## src/rtl/uart_tx_arbiter_pkg.sv

```systemverilog
// Shared definitions for the UART transmit arbiter: FSM encoding, byte width
// and the source-index width helper.
package uart_tx_arbiter_pkg;

  localparam int BYTE_W = 8;

  typedef enum logic [2:0] {
    ST_IDLE  = 3'd0,
    ST_READ  = 3'd1,
    ST_LATCH = 3'd2,
    ST_START = 3'd3,
    ST_WAIT  = 3'd4
  } state_t;

  // Index width for n sources; a single source still needs one bit.
  function automatic int src_w(input int n);
    return (n > 1) ? $clog2(n) : 1;
  endfunction

endpackage

```

## src/rtl/uart_tx_arbiter_rr_pick.sv

```systemverilog
// Combinational round-robin picker: scans last+1, last+2, ... modulo N_SRC and
// returns the first requesting index.
module rr_pick
  import uart_tx_arbiter_pkg::*;
#(
  parameter int N_SRC = 2,
  parameter int SRC_W = src_w(N_SRC)
) (
  input  logic [N_SRC-1:0] req,
  input  logic [SRC_W-1:0] last,
  output logic [SRC_W-1:0] idx,
  output logic             any
);

  // Constant-index compares keep the scan free of variable bit-selects.
  always_comb begin
    idx = last;
    any = 1'b0;
    for (int k = 1; k <= N_SRC; k++) begin
      for (int s = 0; s < N_SRC; s++) begin
        if (!any && req[s] && (s == ((int'(last) + k) % N_SRC))) begin
          any = 1'b1;
          idx = SRC_W'(s);
        end
      end
    end
  end

endmodule

```

## src/rtl/uart_tx_arbiter.sv

```systemverilog
// Shares one UART transmitter between N_SRC byte FIFOs with round-robin
// arbitration and an optional per-grant burst lock.
module uart_tx_arbiter
  import uart_tx_arbiter_pkg::*;
#(
  parameter int N_SRC = 2,
  parameter int BURST = 1,
  parameter int SRC_W = src_w(N_SRC)
) (
  input  logic                    clk,
  input  logic                    rst,
  input  logic [N_SRC-1:0]        buf_empty,
  output logic [N_SRC-1:0]        rd_en,
  input  logic [BYTE_W*N_SRC-1:0] buf_out,
  input  logic                    TxD_busy,
  output logic                    TxD_start,
  output logic [BYTE_W-1:0]       TxD_data,
  output logic [SRC_W-1:0]        grant_idx,
  output logic                    active,
  output state_t                  dbg_state
);

  localparam int CNT_W = src_w(BURST);

  state_t             r_state, w_state_nxt;
  logic [SRC_W-1:0]   r_grant, w_grant_nxt;
  logic [SRC_W-1:0]   r_last, w_last_nxt;
  logic [CNT_W-1:0]   r_burst_cnt, w_burst_nxt;
  logic               r_wait_first;
  logic [BYTE_W-1:0]  r_data;
  logic [N_SRC-1:0]   w_req;
  logic [N_SRC-1:0]   w_gnt_onehot;
  logic [BYTE_W-1:0]  w_sel_byte;
  logic [SRC_W-1:0]   w_pick_idx;
  logic               w_any;
  logic               w_gnt_empty;
  logic               w_burst_more;

  assign w_req = ~buf_empty;

  rr_pick #(
    .N_SRC (N_SRC),
    .SRC_W (SRC_W)
  ) u_pick (
    .req  (w_req),
    .last (r_last),
    .idx  (w_pick_idx),
    .any  (w_any)
  );

  always_comb begin
    w_gnt_onehot = '0;
    w_sel_byte   = '0;
    for (int s = 0; s < N_SRC; s++) begin
      if (r_grant == SRC_W'(s)) begin
        w_gnt_onehot[s] = 1'b1;
        w_sel_byte      = buf_out[s*BYTE_W +: BYTE_W];
      end
    end
  end

  assign w_gnt_empty  = |(buf_empty & w_gnt_onehot);
  assign w_burst_more = (int'(r_burst_cnt) < (BURST - 1));

  // Handshake with the transmitter: TxD_start is a one-cycle request that is
  // never acknowledged directly; TxD_busy rises one cycle later and the byte is
  // done when it falls, so the first WAIT cycle ignores TxD_busy.
  always_comb begin
    w_state_nxt = r_state;
    w_grant_nxt = r_grant;
    w_last_nxt  = r_last;
    w_burst_nxt = r_burst_cnt;
    case (r_state)
      ST_IDLE: begin
        if (!TxD_busy && w_any) begin
          w_grant_nxt = w_pick_idx;
          w_burst_nxt = '0;
          w_state_nxt = ST_READ;
        end
      end
      ST_READ:  w_state_nxt = ST_LATCH;
      ST_LATCH: w_state_nxt = ST_START;
      ST_START: w_state_nxt = ST_WAIT;
      ST_WAIT: begin
        if (!r_wait_first && !TxD_busy) begin
          if (w_burst_more && !w_gnt_empty) begin
            w_burst_nxt = r_burst_cnt + 1'b1;
            w_state_nxt = ST_READ;
          end else begin
            w_last_nxt  = r_grant;
            w_burst_nxt = '0;
            w_state_nxt = ST_IDLE;
          end
        end
      end
      default: w_state_nxt = ST_IDLE;
    endcase
  end

  always_ff @(posedge clk) begin
    if (!rst) begin
      r_state      <= ST_IDLE;
      r_grant      <= '0;
      r_last       <= SRC_W'(N_SRC - 1);
      r_burst_cnt  <= '0;
      r_wait_first <= 1'b0;
      r_data       <= '0;
    end else begin
      r_state      <= w_state_nxt;
      r_grant      <= w_grant_nxt;
      r_last       <= w_last_nxt;
      r_burst_cnt  <= w_burst_nxt;
      r_wait_first <= (r_state == ST_START);
      if (r_state == ST_LATCH) begin
        r_data <= w_sel_byte;
      end
    end
  end

  assign rd_en     = (r_state == ST_READ) ? w_gnt_onehot : '0;
  assign TxD_start = (r_state == ST_START);
  assign TxD_data  = r_data;
  assign grant_idx = r_grant;
  assign active    = (r_state != ST_IDLE);
  assign dbg_state = r_state;

endmodule
```

## config.mk

```make
export PLATFORM = ihp-sg13g2
export DESIGN_NAME = uart_tx_arbiter
export DESIGN_NICKNAME = d
export VERILOG_FILES = /design/src/rtl/uart_tx_arbiter_pkg.sv /design/src/rtl/uart_tx_arbiter_rr_pick.sv /design/src/rtl/uart_tx_arbiter.sv
export SDC_FILE = /design/constraint.sdc
export NUM_CORES = 1
export LEC_CHECK = 0
export ABC_AREA = 1
export BUFFER_PORTS_ARGS = -buffer_cell sg13g2_buf_4
export CAP_MARGIN = 20
export CORE_AREA = 18 18 81 84
export CTS_BUF_LIST = sg13g2_buf_8
export DETAILED_ROUTE_END_ITERATION = 10
export DIE_AREA = 0 0 99 102
export PLACE_DENSITY = 0.75
export REMOVE_ABC_BUFFERS = 1
export SLEW_MARGIN = 20
export SYNTH_ARGS = -nofsm -noshare
export SYNTH_HDL_FRONTEND = slang
export SYNTH_SLANG_ARGS = --single-unit
```

## constraint.sdc

```tcl
create_clock -name clk -period 0.8 [get_ports clk]
set_input_delay 0.24 -clock clk [delete_from_list [all_inputs] [get_ports clk]]
set_output_delay 0.24 -clock clk [all_outputs]
set_load 0.02 [all_outputs]
```

; ---- Yosys cells after proc, flatten, opt, wreduce, memory -nomap -nowiden
; Index checks and enable logic that the tools add are counted.
[classes]
bitwise_logic = 3
n_eq_ne = 8
n_addsub = 2
n_reduce_logical = 21
muxes = 15
[ops]
columns = op, count
row1 = 32-bit logical NOT, 2
row2 = 3-bit case mux with 5 select lines, 1
row3 = 1-bit 2-to-1 mux, 10
row4 = 1-bit logical AND, 9
row5 = 8-bit 2-to-1 mux, 1
row6 = 3-bit by 2-bit equality test with 1-bit output (second input constant), 2
row7 = 3-bit 2-to-1 mux, 2
row8 = 2-bit AND reduction, 3
row9 = 1-bit logical NOT, 5
row10 = 2-bit equality test (first input constant), 2
row11 = 2-bit != test (second input constant), 2
row12 = 3-bit by 1-bit equality test with 1-bit output (second input constant), 1
row13 = 3-bit equality test (second input constant), 1
row14 = 3-bit logical NOT, 1
row15 = 3-bit nonzero test, 1
row16 = 1-bit adder (second input constant), 2
row17 = 1-bit bitwise AND (first input constant), 2
row18 = 2-bit 2-to-1 mux, 1
row19 = 2-bit NOT, 1
[totals]
ff_bits = 14
inputBits = 21
output_inout_bits = 16
word_cells = 54

; ---- Depth between registers and ports, before layout
; Gate-level depths: netlist of the first run.
[depth]
word_depth = 20
mapped_depth = 6
mapped_depth_nobuf = 6

; ---- Hierarchy
; A second synthesis of the first run with hierarchy kept.
[unflattened]
hier_cells = 108
area_unflattened_um2 = 1453.3
[modules_own_cells]
columns = module, instances, area_per_inst_um2, seq_area_each_um2, cells_per_inst
row1 = uart_tx_arbiter, 1, 1393.5, 685.8, 102
row2 = rr_pick, 1, 59.9, 0.0, 6

; ---- Worst setup path after synthesis of the first run
; No wires, ideal clock.
[synth_timing]
path_kind = flip-flop to output port
startpoint = register r_grant (netlist: grant_idx)
endpoint = output rd_en[1]
path_buffers = 2
stages_incl_launch_ff = 5
setup_slack_ns = -0.076
arrival_ns = 0.636
required_time_ns = 0.560
cell_sequence = dfrbpq_1 buf_4 buf_8 inv_1 nor2_1
[synth_between]
elab_chain_len = 2
[synth_lines]
columns = item, line
row1 = "start, declared", uart_tx_arbiter.sv:26  ; logic [SRC_W-1:0] r_grant, w_grant_nxt;
row2 = "start signal, assigned", uart_tx_arbiter.sv:110  ; r_grant <= w_grant_nxt;
row3 = 1-bit 2-to-1 mux, uart_tx_arbiter.sv:55  ; if (r_grant == SRC_W'(s)) begin
row4 = 2-bit 2-to-1 mux, uart_tx_arbiter.sv:120  ; assign rd_en = (r_state == ST_READ) ? w_gnt_onehot : '0;
row5 = "end, declared", uart_tx_arbiter.sv:13  ; output logic [N_SRC-1:0] rd_en,
; No other way between the ends.

; ---- Worst setup path after layout of the first run
[layout_timing]
startpoint = register r_state[1] (netlist: dbg_state[1])
endpoint = output TxD_start
[layout_between]
elab_chain_len = 1
[layout_lines]
columns = item, line
row1 = "start, declared", uart_tx_arbiter.sv:25  ; state_t r_state, w_state_nxt;
row2 = "start signal, assigned", uart_tx_arbiter.sv:109  ; r_state <= w_state_nxt;
row3 = 3-bit by 2-bit equality test with 1-bit output, uart_tx_arbiter.sv:121  ; assign TxD_start = (r_state == ST_START);
row4 = "end, declared", uart_tx_arbiter.sv:16  ; output logic TxD_start,
; No other way between the ends.

==> results.md, run 1 <==
- Outcome: complete, but fails checks
- Failing checks: negative setup slack
- # diodes: 0
- Startpoint Class: flop
- Slew @ Worst Pin: 257.1 ps
- Post-synthesis compound-gate area fraction: 13.57%
- DRT iter0 DRCs: 25
- Leakage: 115.5 nW
- H-tree level count: 1
- Max VDD drop: 0.006183 V
- CP Data Arrival Time: 700 ps
- Synth area leaders: dfrbpq_1 49%, nand2_1 18%, a21oi_1 7.8%, inv_1 5.8%, o21ai_1 5.8%
- Post-cts hold buffer count: 0
- R2r endpoint: dbg_state[0]
- Initial Util: 35.02%
- CP Max Fanout: 4
- Synth unique cells: 17
- Clock-pin slew on the worst setup and hold paths: 30 ps
- R2R Setup Slk: -70 ps
- Metal2 Usage GRT: 11.33%
- Synth top cells by count: 34 x nand2_1, 15 x inv_1, 14 x dfrbpq_1
- WHS Endpoint: r_last
- Fin util: 61.31%
- WHS: 276.5 ps
- Dominant combinational cell family by area after synthesis: simple AND/OR/NAND/NOR gates
- Vias in the first global route: 806
- Area Growth Syn to Fin: 75.06%
- R2r startpoint: dbg_state[1]
- Total gr overflow: 0
- Crit share post-route: 118.0%
- Die area: 0.01010 mm^2
- Fin crit period: 944.0 ps
- Final ANT Viol Nets: 0
- Slew Limit Fails: 0
- Dpl cells: 161
- Metal3 usage: 7.618%
- Register area share after synthesis: 48.84%
- Final Worst Setup Slack: -144.0 ps
- Reg area: 693.1 um^2
- Max-fanout violation count: 0
- Share of layout cells above drive strength 1: 42.46%
- Max_cap viols: 0
- CTS sink cnt: 14
- XOR/XNOR Fraction of Synth Area: 0%
- Leading area contributor after synthesis: dfrbpq_1
- Post-Syn Area: 0.001404 mm^2
- Post-detailed-routing wire length: 3.352 mm
- Post-Layout Cell Count: 179
- Kind of critical path: reg2out
- Power Total: 0.002032 W
- Multi-input gate area: 655.0 um^2
- Total iterations of the first detailed-routing run: 4
- Slew margin rel.: 89.75%
- DRC viols: 0
- Final Skew: 1.067 ps
- Post-synthesis mux area share: 0%
- Global Route Metal4 Usage: 0.04701%
- TritonCTS buffer count: 3
- P per Cell Area: 826.4 mW/mm^2
- Ys Warns: 1
- Routed WL per cell: 18.73 um
- Final GP Congestion: 0.5534
- Num tapcells: 0
- FP Rows: 17
- Crit path capture type: output port
- Simple-gate area share of the yosys netlist: 27.26%
- Max Buffers Root-to-Sink: 2
- Req. time, crit path: 560 ps
- Root buf cell: buf_8
- First-pass GRT wire length: 5.126 mm
- Initial antenna violation count: 0
- Cells after Synth: 105
- Most frequent cell after synthesis: nand2_1
- Final setup fails: 17
- Avg Inst Size Synth: 13.37 um^2
- Yosys reg bits: 14
- I/O pins: 37
- Placed cell area: 0.002074 mm^2
- Overall routing resource usage: 4.662%
- Input/output buffers: 36
- Unrepaired setup endpoints after global routing: true
- Largest net degree at the start of global routing: 9
- Chip width: 99 um
- Worst Min Path Start: rst
- Worst skew pair latency: 130 ps
- Hold Crit Class: in2reg
- Final Hold Fails: 0
- Top Usage Layer GRT: Metal2
- Post-DP HPWL: 2.697 mm
- Via count: 833
- Design Area, Final: 0.002459 mm^2
- Area share of the largest cell type after synthesis: 48.84%
- Post-DR vias/cell: 4.654
- Final Net Count: 202
- Synth Flop Type: dfrbpq_1
- Fillers: 226
- Worst r2r path cells: 5
- CTS tree: done
- Die Span Y: 102 um
- Hold path depth: 2
- Max Freq: 1.059 GHz
- Core area: 0.004010 mm^2
## critical path: stages, from the launching register on
cell and delay [ps]:
dfrbpq_2 200, buf_2 100, nand3_1 120, inv_1 80, buf_8 90
## layout by cell type, fill, tap and decap left out, drive strengths merged
| cell | synthesis | layout |
|---|---|---|
| nand3 | 4 | 4 |
| a21oi | 12 | 12 |
| nand2 | 35 | 35 |
| nor2 | 8 | 8 |
| o21ai | 9 | 9 |
| buf | 3 | 64 |
| nor2b | 1 | 1 |
| nor3 | 1 | 1 |
| dfrbpq | 14 | 14 |
| inv | 16 | 16 |
| tiehi | 1 | 14 |
| nand2b | 1 | 1 |
## cell families (layout without fill, tap and decap cells)
family                 Yosys count  after routing
AND/OR/NAND/NOR                 50             50
AO/OA/AOI/OAI                   21             21
buffers and inverters           19             80
flip-flops                      14             14
other                            1             14
## flip-flops by register name, indices dropped and copies added, names as in the netlist
register,cells
TxD_data,8
r_wait_first,1
grant_idx,1
dbg_state,3
r_last,1
## area by class of cell
class	instances	area share [%]
Clock buffer	3	2.878
Inverter	16	4.280
Multi-Input combinational cell	71	26.64
Sequential cell	14	28.19
Tie cell	14	4.133
Timing Repair Buffer	61	33.87
## metal layers
layer   routed length, um  vias up
Metal1                  -      473
Metal4                 19        0
Metal2               1774      349
Metal5                  0        -
Metal3               1557       11
## through the flow
| step | setup slack (ps) | setup TNS, ps |
|---|---|---|
| 2_1_floorplan | -79.01 | -144.1 |
| 3_3_place_gp | 15.99 | 0 |
| 3_5_place_dp | -63.33 | -133.8 |
| 4_1_cts | -141.8 | -680.8 |
| 5_1_grt | -184.2 | -1652 |
| 6_report | -144.0 | -831.4 |
## repair_timing
item                                    4_1_cts  5_1_grt
endpoints found under the setup margin        9       19
pin swaps                                     4       11
resized for setup                            14       24
setup buffers                                11        4
## power breakdown
| group | internal (W) | switching (W) |
|---|---|---|
| clock | 0.000277 | 0.000154 |
| combinational | 0.000295 | 0.000257 |
| sequential | 0.00102 | 0.0000284 |
| total | 0.00159 | 0.000439 |
## how the worst max path moves through the flow
stage	start	end	slack, ps	cells after the start
after floorplan	grant_idx	rd_en[1]	-80	2
after global placement	dbg_state[2]	dbg_state[0]	20	5
after detailed placement	dbg_state[1]	rd_en[1]	-60	4
after CTS	dbg_state[1]	rd_en[0]	-140	4
after global routing	dbg_state[0]	rd_en[0]	-180	3
final	dbg_state[1]	TxD_start	-140	4
No activity file was read; power rests on OpenSTA's default activity.
==> run 2, diff against run 1 <==
--- a/config.mk
+++ b/config.mk
@@ -12,7 +12,7 @@
 export CTS_BUF_LIST = sg13g2_buf_8
 export DETAILED_ROUTE_END_ITERATION = 10
 export DIE_AREA = 0 0 99 102
-export PLACE_DENSITY = 0.75
+export PLACE_DENSITY = 0.72
 export REMOVE_ABC_BUFFERS = 1
 export SLEW_MARGIN = 20
 export SYNTH_ARGS = -nofsm -noshare
==> constraint.sdc (replaced) <==
create_clock -name clk -period 0.9 [get_ports clk]
set_input_delay 0.27 -clock clk [delete_from_list [all_inputs] [get_ports clk]]
set_output_delay 0.27 -clock clk [all_outputs]
set_load 0.02 [all_outputs]
==> run 2 against run 1 <==
Effect of this change:
- the flow still finishes with violations (negative setup slack)
- critical endpoint is now rd_en[1]
- via count fell by 3.5%
- cell count fell by 2.2%
- power fell by 14%
- hold slack improved by 28 ps
- non-clock buffer count fell by 4
- design area fell by 6.3%
- critical path depth did not move
- highest routed layer unchanged
- combinational power fell by 23%
==> results.md, run 2 (same netlist as run 1, synthesis figures left out) <==
- Outcome: complete, but fails checks
- Failing checks: negative setup slack
- Max_cap viols: 0 (unchanged)
- Max Buffers Root-to-Sink: 2 (unchanged)
- Final setup fails: 4 (-13)
- Initial Util: 35.02% (unchanged)
- Fillers: 235 (+4.0%)
- Crit share post-route: 105.4%
- Startpoint Class: flop
- Post-detailed-routing wire length: 3.405 mm (+1.6%)
- H-tree level count: 1 (unchanged)
- Final Skew: 0.7842 ps (-0.2830 ps)
- P per Cell Area: 756.6 mW/mm^2 (-8.4%)
- Post-DP HPWL: 2.716 mm (+0.69%)
- Input/output buffers: 36 (unchanged)
- Final ANT Viol Nets: 0 (unchanged)
- Vias in the first global route: 876 (+8.7%)
- Crit-path cells: inv_2 -> nand3_1 -> nor2_1 -> buf_4
- FP Rows: 17 (unchanged)
- Final Worst Setup Slack: -48.91 ps (+95.08 ps)
- Final Hold Fails: 0 (unchanged)
- Root buf cell: buf_8
- Routed WL per cell: 19.46 um (+3.9%)
- DRC viols: 0 (unchanged)
- Die area: 0.01010 mm^2 (unchanged)
- Chip width: 99 um (unchanged)
- Total iterations of the first detailed-routing run: 4 (unchanged)
- CP Data Arrival Time: 680 ps (-20 ps)
- Power Total: 0.001744 W (-14%)
- Initial antenna violation count: 0 (unchanged)
- Req. time, crit path: 630 ps (+70 ps)
- Max-fanout violation count: 0 (unchanged)
- Hold path depth: 2 (unchanged)
- Final Net Count: 198 (-2.0%)
- Overall routing resource usage: 5.017% (+0.35 points)
- TritonCTS buffer count: 3 (unchanged)
- Largest register FFs: 8 (unchanged)
- Dpl ws: 23.69 ps (+87.01 ps)
- WL Metal3: 1.530 mm (-1.7%)
- First-pass GRT wire length: 5.572 mm (+8.7%)
- Largest net degree at the start of global routing: 9 (unchanged)
- Die Span Y: 102 um (unchanged)
- Leakage: 122.9 nW (+6.4%)
- I/O pins: 37 (unchanged)
- Top delay family on crit path: simple AND/OR/NAND/NOR gates
- Num tapcells: 0 (unchanged)
- Max incr delay on CP: 190 ps (about the same)
- Total gr overflow: 0 (unchanged)
- Slew Limit Fails: 0 (unchanged)
- Hold Crit Class: reg2reg
- DRT iter0 DRCs: 54 (+120%)
- Worst skew pair latency: 130 ps (about the same)
- WHS: 304.4 ps (+27.86 ps)
- Commonest non-fill, non-tap cell in the layout: buf_4
- Area Growth Syn to Fin: 64.08%
- Worst Path Buf+Inv: 2 (-1)
- Fin crit period: 948.9 ps
- Max Freq: 1.054 GHz
- Slew @ Worst Pin: 215.3 ps (-41.79 ps)
- CTS sink cnt: 14 (unchanged)
- Final GP Congestion: 0.5441 (-1.7%)
- Via count: 804 (-3.5%)
- Multi-input gate area: 626.0 um^2 (-4.4%)
- Wire length on Metal4: 2 um (-89%)
- Crit path capture type: output port
- CTS tree: done
- Unrepaired setup endpoints after global routing: true
- Worst r2r path cells: 6 (+1)
- Crit. path cell count: 4 (unchanged)
- Commonest non-fill, non-tap cells in the layout: 35 x buf_4, 24 x nand2_1, 14 x tiehi, 14 x buf_1, 12 x inv_1
- Slew margin rel.: 91.41% (+1.7 points)
- Clock-pin slew on the worst setup and hold paths: 30 ps (about the same)
- # diodes: 0 (unchanged)
- Max VDD drop: 0.003682 V (-40%)
- Post-DR vias/cell: 4.594 (-1.3%)
- Kind of critical path: reg2out
- CP Max Fanout: 3 (-1)
- Routed Metal2 length: 1.871 mm (+5.5%)
- Reg area: 693.1 um^2 (unchanged)
- Core area: 0.004010 mm^2 (unchanged)
- DR top layer: Metal4
- Share of layout cells above drive strength 1: 39.43% (-3.0 points)
- Critical-path top delay cell: dfrbpq_2
[run 2: cell count changes in the layout (fill, tap and decap cells not counted), sizes merged]
cell / change
buf: -4
[run 2: timing repair]
action | CTS | global route
setup buffers | 6 | 7
hold buffers | 0 | 0
resized for setup | 7 | 19
setup endpoints to repair | 4 | 15
pin swaps | 2 | 13
[run 2: per-layer routing]
metal,GRT usage [%],up-vias
Metal4,0,0
Metal1,-,463
Metal5,0,-
Metal3,8.101,2
Metal2,12.36,339
[run 2: path summary, 6_finish.rpt]
path / from / endpoint / slack [ps]
setup reg to reg: dbg_state[2] / TxD_data[2] / 20
hold reg to reg: TxD_data[6] / TxD_data[6] / 300
hold / removal: TxD_data[6] / TxD_data[6] / 300
setup / recovery: dbg_state[2] / rd_en[1] / -50
[run 2: tightest hold or removal path, stage by stage, from the launching register on]
cell	delay (ps)
dfrbpq_1	180
nand2_1	40
a21oi_1	50
[run 2: cell type report]
type | count | share of cell area (%)
clock buffer | 3 | 3.071
inverter | 16 | 4.409
multi-input combinational | 71 | 27.17
sequential | 14 | 30.08
tie | 14 | 4.409
timing repair buffer | 57 | 30.87
[run 2: per-stage QoR]
stage	utilization, %	TNS, ps	cells	area, um^2
2_1_floorplan	-	-9.013	115	1453
3_3_place_gp	51.22	0	159	2054
3_5_place_dp	51.22	0	159	2054
4_1_cts	54.62	-156.4	168	2190
5_1_grt	57.47	-725.0	175	2304
6_report	57.47	-160.5	175	2304
[run 2: power breakdown]
group	total (W)	switching [W]	internal, W
clock network	0.000388	0.000141	0.000246
logic	0.000423	0.000214	0.000210
registers	0.000933	0.0000253	0.000907
total	0.00174	0.000380	0.00136
